==> config.mk <==
export PLATFORM = asap7
export DESIGN_NAME = pixel_scheduler
export DESIGN_NICKNAME = d
export VERILOG_FILES = /design/src/rtl/pixel_scheduler.sv
export SDC_FILE = /design/constraint.sdc
export NUM_CORES = 1
export LEC_CHECK = 0
export ABC_CLOCK_PERIOD_IN_PS = 995
export BUFFER_PORTS_ARGS = -buffer_cell BUFx2_ASAP7_75t_R
export CORE_ASPECT_RATIO = 0.7
export CORE_MARGIN = 1
export CORE_UTILIZATION = 37
export CORNER = BC
export CTS_BUF_LIST = BUFx2_ASAP7_75t_R BUFx4_ASAP7_75t_R BUFx8_ASAP7_75t_R
export DETAILED_ROUTE_END_ITERATION = 8
export GPL_ROUTABILITY_DRIVEN = 0
export MAX_ROUTING_LAYER = M5
export PLACE_DENSITY = 0.68
export SYNTH_ARGS = -nofsm -noshare
export SYNTH_HDL_FRONTEND = slang
export SYNTH_SLANG_ARGS = --single-unit
==> constraint.sdc <==
# times in ps, capacitances in fF
create_clock -name clock -period 995 [get_ports clock]
set_input_delay 0 -clock clock [delete_from_list [all_inputs] [get_ports clock]]
set_output_delay 0 -clock clock [all_outputs]
set_load 5 [all_outputs]
==> src/rtl/pixel_scheduler.sv <==
`default_nettype none
// +--------------------------------------------------------------------------+
// | pixel_scheduler: per-solver frame walker issuing coordinates to an       |
// | escape-time solver and streaming (addr, value) results. Optional macro:  |
// | PIXEL_SCHEDULER_SATURATE_EN saturates the pixel value.                    |
// | Revision: 1.0                                                            |
// +--------------------------------------------------------------------------+
module pixel_scheduler #(
  parameter int COORD_W     = 27,
  parameter int ITER_W      = 32,
  parameter int RESULT_W    = 4,
  parameter int VALUE_SHIFT = 6,
  parameter int NUM_COLUMNS = 640,
  parameter int NUM_ROWS    = 480,
  parameter int NUM_SOLVERS = 1,
  parameter int SOLVER_ID   = 0,
  parameter int ADDR_W      = 19
) (
  input  logic                clock,
  input  logic                reset,
  input  logic                start,
  input  logic                abort,
  input  logic                mode,
  input  logic [COORD_W-1:0]  min_x,
  input  logic [COORD_W-1:0]  min_y,
  input  logic [COORD_W-1:0]  dx,
  input  logic [COORD_W-1:0]  dy,
  output logic                sol_start,
  output logic                sol_flush,
  output logic [COORD_W-1:0]  sol_c_re,
  output logic [COORD_W-1:0]  sol_c_im,
  input  logic                sol_done,
  input  logic [ITER_W-1:0]   sol_result,
  output logic                pix_valid,
  input  logic                pix_ready,
  output logic [ADDR_W-1:0]   pix_addr,
  output logic [RESULT_W-1:0] pix_value,
  output logic                busy,
  output logic                done
);

  localparam int COL_W = $clog2(NUM_COLUMNS + NUM_SOLVERS + 1);
  localparam int ROW_W = $clog2(NUM_ROWS + NUM_SOLVERS + 1);
  localparam logic [ADDR_W-1:0]  c_row_step   = ADDR_W'(NUM_SOLVERS * NUM_COLUMNS - (NUM_COLUMNS - 1));
  localparam logic [ADDR_W-1:0]  c_row0_addr  = ADDR_W'(SOLVER_ID * NUM_COLUMNS);
  localparam logic [COORD_W-1:0] c_sid        = COORD_W'(SOLVER_ID);
  localparam logic [COORD_W-1:0] c_nsol       = COORD_W'(NUM_SOLVERS);
  localparam logic [COORD_W-1:0] c_ncol       = COORD_W'(NUM_COLUMNS);

  typedef enum logic [2:0] {
    S_IDLE  = 3'd0,
    S_ISSUE = 3'd1,
    S_WAIT  = 3'd2,
    S_EMIT  = 3'd3,
    S_DONE  = 3'd4
  } state_t;

  state_t              r_state, w_next_state;
  logic                r_mode;
  logic [COORD_W-1:0]  r_min_x, r_dx, r_dy, r_stride_x, r_wrap_x, r_stride_y;
  logic [COORD_W-1:0]  r_x, r_y;
  logic [COL_W-1:0]    r_col;
  logic [ROW_W-1:0]    r_row;
  logic [ADDR_W-1:0]   r_addr;
  logic [RESULT_W-1:0] r_value;
  logic                r_pix_valid, r_sol_flush;

  // First owned pixel, derived directly from the start-cycle inputs
  logic [COL_W-1:0]    w_first_col;
  logic [ROW_W-1:0]    w_first_row;
  logic [COORD_W-1:0]  w_first_x, w_first_y;
  logic [ADDR_W-1:0]   w_first_addr;
  logic                w_first_empty;

  assign w_first_col   = mode ? COL_W'(SOLVER_ID) : '0;
  assign w_first_row   = mode ? '0 : ROW_W'(SOLVER_ID);
  assign w_first_x     = mode ? min_x + c_sid * dx : min_x;
  assign w_first_y     = mode ? min_y : min_y + c_sid * dy;
  assign w_first_addr  = mode ? ADDR_W'(SOLVER_ID) : c_row0_addr;
  assign w_first_empty = (w_first_row >= ROW_W'(NUM_ROWS));

  logic [COL_W-1:0]    w_col_inc, w_nxt_col;
  logic [ROW_W-1:0]    w_nxt_row;
  logic [COORD_W-1:0]  w_nxt_x, w_nxt_y;
  logic [ADDR_W-1:0]   w_nxt_addr;
  logic                w_last;

  always_comb begin
    w_col_inc  = r_col + COL_W'(NUM_SOLVERS);
    w_nxt_col  = r_col;
    w_nxt_row  = r_row;
    w_nxt_x    = r_x;
    w_nxt_y    = r_y;
    w_nxt_addr = r_addr;
    if (!r_mode) begin
      if (r_col < COL_W'(NUM_COLUMNS - 1)) begin
        w_nxt_col  = r_col + 1'b1;
        w_nxt_x    = r_x + r_dx;
        w_nxt_addr = r_addr + 1'b1;
      end else begin
        w_nxt_col  = '0;
        w_nxt_x    = r_min_x;
        w_nxt_row  = r_row + ROW_W'(NUM_SOLVERS);
        w_nxt_y    = r_y + r_stride_y;
        w_nxt_addr = r_addr + c_row_step;
      end
    end else begin
      w_nxt_addr = r_addr + ADDR_W'(NUM_SOLVERS);
      if (w_col_inc >= COL_W'(NUM_COLUMNS)) begin
        w_nxt_col = w_col_inc - COL_W'(NUM_COLUMNS);
        w_nxt_x   = r_x + r_stride_x - r_wrap_x;
        w_nxt_row = r_row + 1'b1;
        w_nxt_y   = r_y + r_dy;
      end else begin
        w_nxt_col = w_col_inc;
        w_nxt_x   = r_x + r_stride_x;
      end
    end
  end

  assign w_last = (w_nxt_row >= ROW_W'(NUM_ROWS));

  logic [RESULT_W-1:0] w_value;
`ifdef PIXEL_SCHEDULER_SATURATE_EN
  logic [ITER_W-1:0] w_shifted;
  assign w_shifted = sol_result >> VALUE_SHIFT;
  assign w_value   = (|w_shifted[ITER_W-1:RESULT_W]) ? '1 : w_shifted[RESULT_W-1:0];
`else
  assign w_value = sol_result[VALUE_SHIFT+RESULT_W-1:VALUE_SHIFT];
`endif

  always_ff @(posedge clock) begin
    if (reset) r_state <= S_IDLE;
    else       r_state <= w_next_state;
  end

  always_comb begin
    w_next_state = r_state;
    sol_start    = 1'b0;
    busy         = 1'b1;
    done         = 1'b0;
    case (r_state)
      S_IDLE: begin
        busy = 1'b0;
        if (start) w_next_state = w_first_empty ? S_DONE : S_ISSUE;
      end
      S_ISSUE: begin
        sol_start    = 1'b1;
        w_next_state = S_WAIT;
      end
      S_WAIT: if (sol_done) w_next_state = S_EMIT;
      S_EMIT: if (pix_ready) w_next_state = w_last ? S_DONE : S_ISSUE;
      S_DONE: begin
        busy = 1'b0;
        done = 1'b1;
        if (start) w_next_state = w_first_empty ? S_DONE : S_ISSUE;
      end
      default: w_next_state = S_IDLE;
    endcase
    if (abort) w_next_state = S_IDLE;
  end

  always_ff @(posedge clock) begin
    if (reset) begin
      r_mode      <= 1'b0;
      r_min_x     <= '0;
      r_dx        <= '0;
      r_dy        <= '0;
      r_stride_x  <= '0;
      r_wrap_x    <= '0;
      r_stride_y  <= '0;
      r_x         <= '0;
      r_y         <= '0;
      r_col       <= '0;
      r_row       <= '0;
      r_addr      <= '0;
      r_value     <= '0;
      r_pix_valid <= 1'b0;
      r_sol_flush <= 1'b0;
    end else begin
      r_sol_flush <= abort && (r_state == S_ISSUE || r_state == S_WAIT);
      if (abort) begin
        r_pix_valid <= 1'b0;
      end else begin
        case (r_state)
          S_IDLE, S_DONE: if (start) begin
            r_mode     <= mode;
            r_min_x    <= min_x;
            r_dx       <= dx;
            r_dy       <= dy;
            r_stride_x <= c_nsol * dx;
            r_wrap_x   <= c_ncol * dx;
            r_stride_y <= c_nsol * dy;
            r_col      <= w_first_col;
            r_row      <= w_first_row;
            r_x        <= w_first_x;
            r_y        <= w_first_y;
            r_addr     <= w_first_addr;
          end
          S_WAIT: if (sol_done) begin
            r_value     <= w_value;
            r_pix_valid <= 1'b1;
          end
          S_EMIT: if (pix_ready) begin
            r_pix_valid <= 1'b0;
            r_col       <= w_nxt_col;
            r_row       <= w_nxt_row;
            r_x         <= w_nxt_x;
            r_y         <= w_nxt_y;
            r_addr      <= w_nxt_addr;
          end
          default: ;
        endcase
      end
    end
  end

  assign sol_flush = r_sol_flush;
  assign sol_c_re  = r_x;
  assign sol_c_im  = r_y;
  assign pix_valid = r_pix_valid;
  assign pix_addr  = r_addr;
  assign pix_value = r_value;

endmodule
`default_nettype wire

Yosys cells after proc, flatten, opt, wreduce, memory -nomap -nowiden
Index checks and enable logic that the tools add are counted.
{"block": "word_totals", "input_bits": 147, "elab_cells": 86, "regBits": 203, "out_inout_bits": 82}
{"block": "classes", "n_mux": 38, "eq_ne": 9, "addsub": 7, "magnitude_cmp": 3, "n_reduce_logical": 13, "bitwise_logic": 1, "multipliers": 1}
{"operator": "$mux 27", "count": 10}
{"operator": "$pmux 27 s2", "count": 2}
{"operator": "$add 27x27->27", "count": 2}
{"operator": "$mux 10", "count": 5}
{"operator": "$mux 9", "count": 5}
{"operator": "$mux 19", "count": 2}
{"operator": "$pmux 19 s2", "count": 1}
{"operator": "$mul 3x27->20 const A", "count": 1}
{"operator": "$sub 27x27->27", "count": 1}
{"operator": "$pmux 10 s2", "count": 1}
{"operator": "$add 19x1->19 const B", "count": 1}
{"operator": "$pmux 9 s2", "count": 1}
{"operator": "$mux 3", "count": 4}
{"operator": "$pmux 3 s4", "count": 1}
{"operator": "$reduce_and 3->1", "count": 4}
{"operator": "$add 10x1->10 const B", "count": 1}
{"operator": "$ge 10x10->1 const B", "count": 1}
{"operator": "$lt 10x10->1 const B", "count": 1}
{"operator": "$sub 10x10->10 const B", "count": 1}
{"operator": "$add 9x1->9 const B", "count": 1}
{"operator": "$ge 9x9->1 const B", "count": 1}
{"operator": "$eq 3x2->1 const B", "count": 2}
{"operator": "$ne 3x3->1 const B", "count": 2}
{"operator": "$reduce_and 6->1", "count": 1}
{"operator": "other kinds (13)", "count": 20}

Depth between registers and ports, before layout
Gate-level depths: netlist of run 1.
{"block": "logic_depth", "depth_word": 8, "depth_mapped": 28, "ltp_nobuf": 28}

Least setup slack after synthesis of run 1
OpenSTA, ideal clock, no wires.
{"block": "synth_path", "path_type": "reg-to-reg", "startpoint": "reg r_stride_y[0]", "endpoint": "reg r_y[26], in the netlist sol_c_im[26]", "path_buffers": 0, "setup_time_ps": 15.4, "slack_ps": 399.0, "required_ps": 979.6, "arrival_time_ps": 580.7, "stages_incl_launch_ff": 29, "synth_period_minus_slack_ps": 596.0, "cell_sequence": "DFFHQNx1 > OR2x2 > INVx1 > FAx1 > MAJx2 > MAJx2 > MAJx2 > MAJx2 > MAJx2 > MAJx2 > INVx1 > FAx1 > INVx1 > FAx1 > MAJx2 > OA221x2 > OA222x2 > OA22x2 > MAJx2 > MAJx2 > OR3x1 > OA21x2 > MAJx2 > MAJx2 > MAJx2 > AOI21x1 > XOR2x2 > AO21x1 > AO32x1"}
{"block": "synth_via", "elab_chain_len": 5, "elab_cells_between_ends": 6, "cone_classes": "add/sub: 1; mux: 5"}
{"element": "start, declared", "line_no": "60", "rtl": "logic [COORD_W-1:0] r_min_x, r_dx, r_dy, r_stride_x, r_wrap_x, r_stride_y;"}
{"element": "start signal, assigned", "line_no": "193", "rtl": "r_stride_y <= c_nsol * dy;"}
{"element": "$add 27x27->27 (*)"}
{"element": "$mux 27, on equally long branches"}
{"element": "$mux 27 (*)", "line_no": "95", "rtl": "if (!r_mode) begin"}
{"element": "$mux 27 (*)", "line_no": "204", "rtl": "S_EMIT: if (pix_ready) begin"}
{"element": "$pmux 27 s2 (*)", "line_no": "185", "rtl": "case (r_state)"}
{"element": "end signal, assigned", "line_no": "197", "rtl": "r_y <= w_first_y;"}
{"element": "end signal, assigned", "line_no": "209", "rtl": "r_y <= w_nxt_y;"}
{"element": "end, declared", "line_no": "61", "rtl": "logic [COORD_W-1:0] r_x, r_y;"}
Every way passes the cells marked *; elsewhere a longest branch is shown, timed or not. The select of a mux whose other input is x is not followed.
A chain may end at the register's enable or synchronous reset.

Final worst setup path of run 1
Ends and elaborated chain as after synthesis.

==> run_results.csv, run 1 <==
group,metric,value,unit
outcome,outcome,"finished, violations left",
outcome,violations,"max-slew violations",
route,drc,0,
place,dp_hpwl,3.94,mm
floorplan,std_cell_rows,76,
logic_synthesis,synth_top_area_share,25.8,%
logic_synthesis,ys_ff_latch,201,
layout,syn2layout_area_growth,22.7,%
cts,cts_max_level,1,
min_path,min_from,"dx[9]",
setup_path,r2r-start,"r_stride_y[0]",
global_routing,grt_max_degree,98,
setup_path,ff2ff_setup_slack,372,ps
layout,design_area,279,sq um
logic_synthesis,syn_nets,1978,
power,p_leak,189,nW
global_routing,grt_pass1_vias,17600,
cts,cts_root_buffer,"BUFx8",
sta,skew,4.37,ps
sta,tns,0,ps
cts,ctsResizeCount,0,
sta,final-hold-violation-count,0,
cts,cts.sinks,201,
logic_synthesis,syn_inst,1824,
floorplan,fp.dieH,22.8,um
sta,final.period_utilization,62.6,%
global_routing,overflow,0,
sta,rsz0062_at_grt,"false",
route,detail_route.wl_per_cell,2.20,um
sta,setup_viol,0,
setup_path,path_common_cell,"MAJx2",
logic_synthesis,synth_top_cells_by_area,"DFFHQNx1, NAND2x1, OA211x2",
cts,cts_buffer_depth,3,
logic_synthesis,avgSynthCellArea,0.125,sq um
cts,clk_latency,64,ps
route,wl_m2,2.40,mm
cts,clk_pin_slew,13,ps
route,vias,19100,
cts,hold_buffers,430,
floorplan,die-area,720,sq um
setup_path,max_stage_delay,45,ps
setup_path,rr_worst_depth,28,
setup_path,path_buf_inv,3,
layout,antennaDiodeCount,0,
route,dr.pass1.iters,4,
setup_path,cpMaxStageDelayCell,"DFFHQNx1",
sta,worst_pin_slew,330,ps
logic_synthesis,yosys.area.top_type,"DFFHQNx1",
setup_path,required,1050,ps
setup_path,endpoint_kind,"register",
power,ir_worst_vdd,1.18,mV
setup_path,critPathTopFamily,"adder cells",
route,drt_first_iter_violations,415,
floorplan,start_util,37.5,%
sta,fin_crit,623,ps
logic_synthesis,ys_seq_area_share,25.8,%
min_path,hold_class,"input pin to register",
min_path,min_to,"r_stride_x[9]",
route,vias_per_cell,7.35,
cts,postCtsSetupBuffers,0,
layout,nets,2548,
route,drt-total-wl,5.74,mm
place,placed_area,239,sq um
cts,tritoncts,"done",
layout,nFillCells,2860,
power,finalPower,1.03,mW
logic_synthesis,ys_top_cells_by_count,"NAND2x1, DFFHQNx1, INVx1",
setup_path,regToRegEndpoint,"sol_c_im[26]",
setup_path,worstPathArrival,678,ps
job,cap_violations,0,
cts,cts_made_buffers,24,
logic_synthesis,synthArstFlopShare,0,%
sta,max_freq,1.61,GHz
route,m4_length,550,um
floorplan,coreArea,607,sq um
logic_synthesis,syn-cell-area,228,sq um
logic_synthesis,ys.flop_type,"DFFHQNx1",
global_routing,grt_first_pass_wirelength,8.87,mm
route,dr_wl_m3,2.61,mm
setup_path,crit_fanout,4,
layout,drive_above_1_share,57.1,%
global_routing,grt_usage,12.2,%
setup_path,start_kind,"register",
min_path,hold_depth,4,
sta,slew_viol_final,19,
place,io_buffers,200,
logic_synthesis,yosysUniqueCellTypes,49,
floorplan,io_pins,229,
sta,relSlewSlack,-3.14,%
floorplan,die_x,31.6,um
setup_path,path_class,"register to register",
route,ant_nets,0,
logic_synthesis,yosysWarnings,1,
power,p_per_area,3690,mW/mm^2
logic_synthesis,yosysMostFrequentCell,"NAND2x1",
## per-layer routing
| layer | vias up | part of all wire [%] | GRT usage (%) |
|---|---|---|---|
| M4 | 161 | 9.6 | 2.11 |
| M7 | - | 0 | - |
| M6 | 0 | 0 | - |
| M1 | 7476 | - | - |
| M5 | 0 | 3.1 | 1.80 |
| M2 | 10500 | 42 | 23.4 |
| M3 | 1040 | 46 | 18.0 |
## power by group
part           internal (mW)  total [mW]  switching, mW
clock                  0.153       0.273          0.120
sequential             0.332       0.363         0.0309
combinational          0.222       0.395          0.173
## metrics by stage
stage | instances | setup WS [ps] | hold slack, ps | util [%]
floorplan | 1824 | 399 | 3.60 | -
global placement | 2097 | 376 | 20.0 | 39.4
detailed placement | 2098 | 375 | 20.1 | 39.4
CTS | 2572 | 374 | -12.3 | 45.6
global route | 2603 | 356 | 0.440 | 46.0
finish | 2603 | 372 | 3.60 | 46.0
## layout make-up
| class | count | area, sq um | area share (%) |
|---|---|---|---|
| Inverter | 159 | 6.97 | 2.50 |
| Timing Repair Buffer | 667 | 48.9 | 17.5 |
| Clock buffer | 37 | 5.96 | 2.14 |
| Clock inverter | 7 | 0.408 | 0.146 |
| Multi-Input combinational cell | 1341 | 153 | 54.7 |
| Sequential cell | 201 | 58.6 | 21.0 |
| Tap cell | 191 | 5.57 | 1.99 |
## layout by cell type (no fill, tap or decap), drive strengths merged, types with 5 or more instances in the layout
cell type and n:
OR5 7, OA22 8, OAI21 40, AOI211 22, AO211 5, OAI22 8
OA222 5, OA211 153, OA31 8, AO21 84, AO32 9, AO31 7
AND4 23, BUF 704, MAJ 59, NOR2 43, NAND2 208, AO221 12
XNOR2 110, AOI22 7, OR3 55, DFFHQN 201, OR4 27, NAND3 6
XOR2 68, INV 166, OR2 60, AND2 93, AND3 55, AOI21 30
AO22 31, OA21 78, FA 7
## kinds of logic (layout without fill, tap and decap cells)
logic type / Yosys count / after routing / synth area share (%)
simple gates: 582 / 582 / 23.1
compound gates: 515 / 515 / 27.4
buf+inv: 282 / 870 / 7.13
flops: 201 / 201 / 25.8
xor+xnor: 178 / 178 / 12.5
fa+ha+maj: 66 / 66 / 4.03
## worst register-to-register path, delay by kind of cell (launching register included)
family,cells,stage delay (ps)
adders and majority gates,15,331
AOI/OAI and AO/OA,7,132
and+or+nand+nor,2,47
DFF,1,45
buffers and inverters,3,33
xor gates and xnor gates,1,27
## flip-flops by register name (all words and copies together), names as in the netlist, 10 cells and up
| name | count |
|---|---|
| r_min_x | 27 |
| r_stride_y | 27 |
| pix_addr | 19 |
| sol_c_im | 27 |
| r_col | 10 |
| r_wrap_x | 18 |
| sol_c_re | 27 |
| r_stride_x | 27 |
## worst max-delay path by stage
| stage | startpoint | endpoint | cells past startpoint |
|---|---|---|---|
| 6_report | r_stride_y[0] | sol_c_im[26] | 28 |
| 4_1_cts | r_stride_y[0] | sol_c_im[26] | 28 |
| 2_1_floorplan | r_stride_y[0] | sol_c_im[26] | 28 |
| 3_3_place_gp | r_stride_y[0] | sol_c_im[26] | 28 |
| 5_1_grt | r_stride_y[0] | sol_c_im[26] | 28 |
| 3_5_place_dp | r_stride_y[0] | sol_c_im[26] | 28 |
No activity file was read; power rests on OpenSTA's default activity.
==> inputs of run 2 (changes only) <==
--- a/config.mk
+++ b/config.mk
@@ -5,7 +5,7 @@
 export SDC_FILE = /design/constraint.sdc
 export NUM_CORES = 1
 export LEC_CHECK = 0
-export ABC_CLOCK_PERIOD_IN_PS = 995
+export ABC_CLOCK_PERIOD_IN_PS = 530
 export BUFFER_PORTS_ARGS = -buffer_cell BUFx2_ASAP7_75t_R
 export CORE_ASPECT_RATIO = 0.7
 export CORE_MARGIN = 1
@@ -15,7 +15,7 @@
 export DETAILED_ROUTE_END_ITERATION = 8
 export GPL_ROUTABILITY_DRIVEN = 0
 export MAX_ROUTING_LAYER = M5
-export PLACE_DENSITY = 0.68
+export PLACE_DENSITY = 0.7
 export SYNTH_ARGS = -nofsm -noshare
 export SYNTH_HDL_FRONTEND = slang
 export SYNTH_SLANG_ARGS = --single-unit
==> constraint.sdc (replaced) <==
# times in ps, capacitances in fF
create_clock -name clock -period 530 [get_ports clock]
set_input_delay 0 -clock clock [delete_from_list [all_inputs] [get_ports clock]]
set_output_delay 0 -clock clock [all_outputs]
set_load 5 [all_outputs]
==> run 2 against run 1 <==
Net effect: the flow finishes with violations (negative setup slack); maximum frequency rose by 6.4%; critical path type unchanged; count of clock-buffer cells in the layout rose by 1; clock skew rose by 0.71 ps; sequential cell count did not move.
==> run_results.csv, run 2 (synthesis gave the netlist of run 1 again) <==
group,metric,value,unit
outcome,outcome,"finished, violations left",
outcome,violations,"negative setup slack",
power,p_leak,194,nW
floorplan,die-area,720,sq um
global_routing,grt_usage,12.3,%
layout,ff_latch_area,58.6,sq um
route,drc,0,
cts,cts.sinks,201,
setup_path,path_class,"register to register",
route,drt_first_iter_violations,429,
floorplan,coreArea,607,sq um
place,dp_slack,-61.6,ps
power,seqPwrFrac,35.1,%
setup_path,worstSetupStartpoint,"sol_c_im[0]",
sta,rsz0062_at_grt,"true",
route,vias,19400,
sta,worst_pin_slew,204,ps
power,finalPower,1.93,mW
setup_path,regToRegEndpoint,"sol_c_im[26]",
route,vias_per_cell,7.31,
sta,relSlewSlack,36.3,%
setup_path,endpoint_kind,"register",
setup_path,start_kind,"register",
min_path,hold_class,"input pin to register",
min_path,hold_depth,6,
global_routing,overflow,0,
place,dp_hpwl,4.06,mm
sta,final-hold-violation-count,0,
cts,cts_buffer_depth,3,
sta,skew,5.08,ps
floorplan,start_util,37.5,%
setup_path,worstPathArrival,639,ps
sta,final.period_utilization,111,%
layout,multi_input_area,153,sq um
route,detail_route.wl_per_cell,2.22,um
setup_path,path_common_cell,"MAJx2",
layout,nets,2599,
sta,max_freq,1.71,GHz
setup_path,required,583,ps
power,power_frac_comb,39.1,%
cts,tritoncts,"done",
power,internal_power,1.32,mW
job,cap_violations,0,
power,p_per_area,6810,mW/mm^2
layout,drive_above_1_share,58.1,%
setup_path,max_stage_delay,38,ps
global_routing,grt_pass1_vias,17700,
power,switching_share,31.6,%
route,ant_nets,0,
layout,layout_commonest_cell,"BUFx2",
sta,fin_crit,586,ps
cts,cts_max_level,1,
cts,cts_made_buffers,24,
layout,nFillCells,2869,
layout,layout_common_cells,"BUFx2, NAND2x1, DFFHQNx1",
power,ir_worst_vdd,2.34,mV
floorplan,io_pins,229,
route,dr.pass1.iters,4,
global_routing,grt_first_pass_wirelength,8.95,mm
cts,cts_root_buffer,"BUFx8",
setup_path,critPathCapture,"sol_c_im[26]",
sta,slew_viol_final,0,
setup_path,rr_worst_depth,28,
setup_path,ff2ff_setup_slack,-56,ps
setup_path,r2r-start,"sol_c_im[0]",
power,power.share.clock,25.7,%
floorplan,die_x,31.6,um
setup_path,cpMaxStageDelayCell,"DFFHQNx1",
place,io_buffers,200,
cts,clk_latency,64,ps
power,p_sw,609,uW
route,drt-total-wl,5.90,mm
floorplan,std_cell_rows,76,
sta,layout_setup_ws,-55.7,ps
layout,antennaDiodeCount,0,
global_routing,grt_max_degree,84,
sta,setup_viol,4,
floorplan,fp.dieH,22.8,um
layout,syn2layout_area_growth,24.4,%
setup_path,crit_fanout,2,
cts,clk_pin_slew,13,ps
[run 2: cell count changes in the layout (fill, tap and decap cells not counted)]
cell | previous run | this run
BUFx3 | 4 | 48
BUFx12f | 1 | 0
BUFx8 | 32 | 30
BUFx2 | 666 | 677
INVx1 | 158 | 155
[run 2: repair_timing]
action	CTS	global route
gates resized for setup	0	0
endpoints found under the hold margin	150	33
pin swaps	26	23
hold buffers	436	33
endpoints found under the setup margin	4	6
setup buffers	7	8
[run 2: area by class of cell]
type	instances	share of cell area (%)
Multi-Input combinational cell	1341	54.0
Sequential cell	201	20.7
Timing Repair Buffer	718	18.8
Inverter	159	2.48
Clock buffer	38	2.06
Tap cell	191	1.97
Clock inverter	4	0.0824
[run 2: critical path, delay by kind of cell, from the launching register on]
family	cells	cell delay (ps)
compound gates	7	128
xor+xnor	1	27
fa+ha+maj	15	308
buf+inv	3	27
flops	1	38
simple gates	2	43
[run 2: metal layers]
metal | GRT usage [%] | part of all wire (%) | wire length [um] | vias to the layer above
M3 | 18.2 | 46 | 2690 | 1095
M1 | - | - | - | 7577
M2 | 23.8 | 42 | 2450 | 10500
M7 | - | 0 | 0 | -
M5 | 1.83 | 3.1 | 185 | 0
M4 | 2.01 | 9.6 | 566 | 183
M6 | - | 0 | 0 | 0
[run 2: how the worst min path moves through the flow]
stage                   start        endpoint
global placement    min_x[21]    sol_c_re[21]
global route           dy[25]  r_stride_y[25]
floorplan               abort      r_state[2]
CTS                    dy[10]  r_stride_y[10]
finish                 dy[25]  r_stride_y[25]
detailed placement  min_x[21]    sol_c_re[21]
[run 2: power by group through the flow]
| stage | sequential (mW) | clock (mW) | combinational, mW |
|---|---|---|---|
| after floorplan | 0.679 | 0 | 0.592 |
| after global placement | 0.693 | 0 | 0.656 |
| after detailed placement | 0.694 | 0 | 0.662 |
| after CTS | 0.677 | 0.500 | 0.743 |
| after global routing | 0.680 | 0.521 | 0.781 |
| final | 0.677 | 0.496 | 0.754 |
[run 2: stage by stage]
| stage | setup TNS (ps) | hold WS, ps | utilization (%) | instances | area (sq um) |
|---|---|---|---|---|---|
| final | -116 | 4.56 | 46.6 | 2652 | 283 |
| after global routing | -173 | 0.697 | 46.6 | 2652 | 283 |
| after CTS | -138 | -12.4 | 46.2 | 2614 | 280 |
| after detailed placement | -141 | 20.7 | 39.8 | 2129 | 242 |
| after global placement | -130 | 19.8 | 39.8 | 2129 | 242 |
| after floorplan | -103 | 3.60 | - | 1824 | 228 |
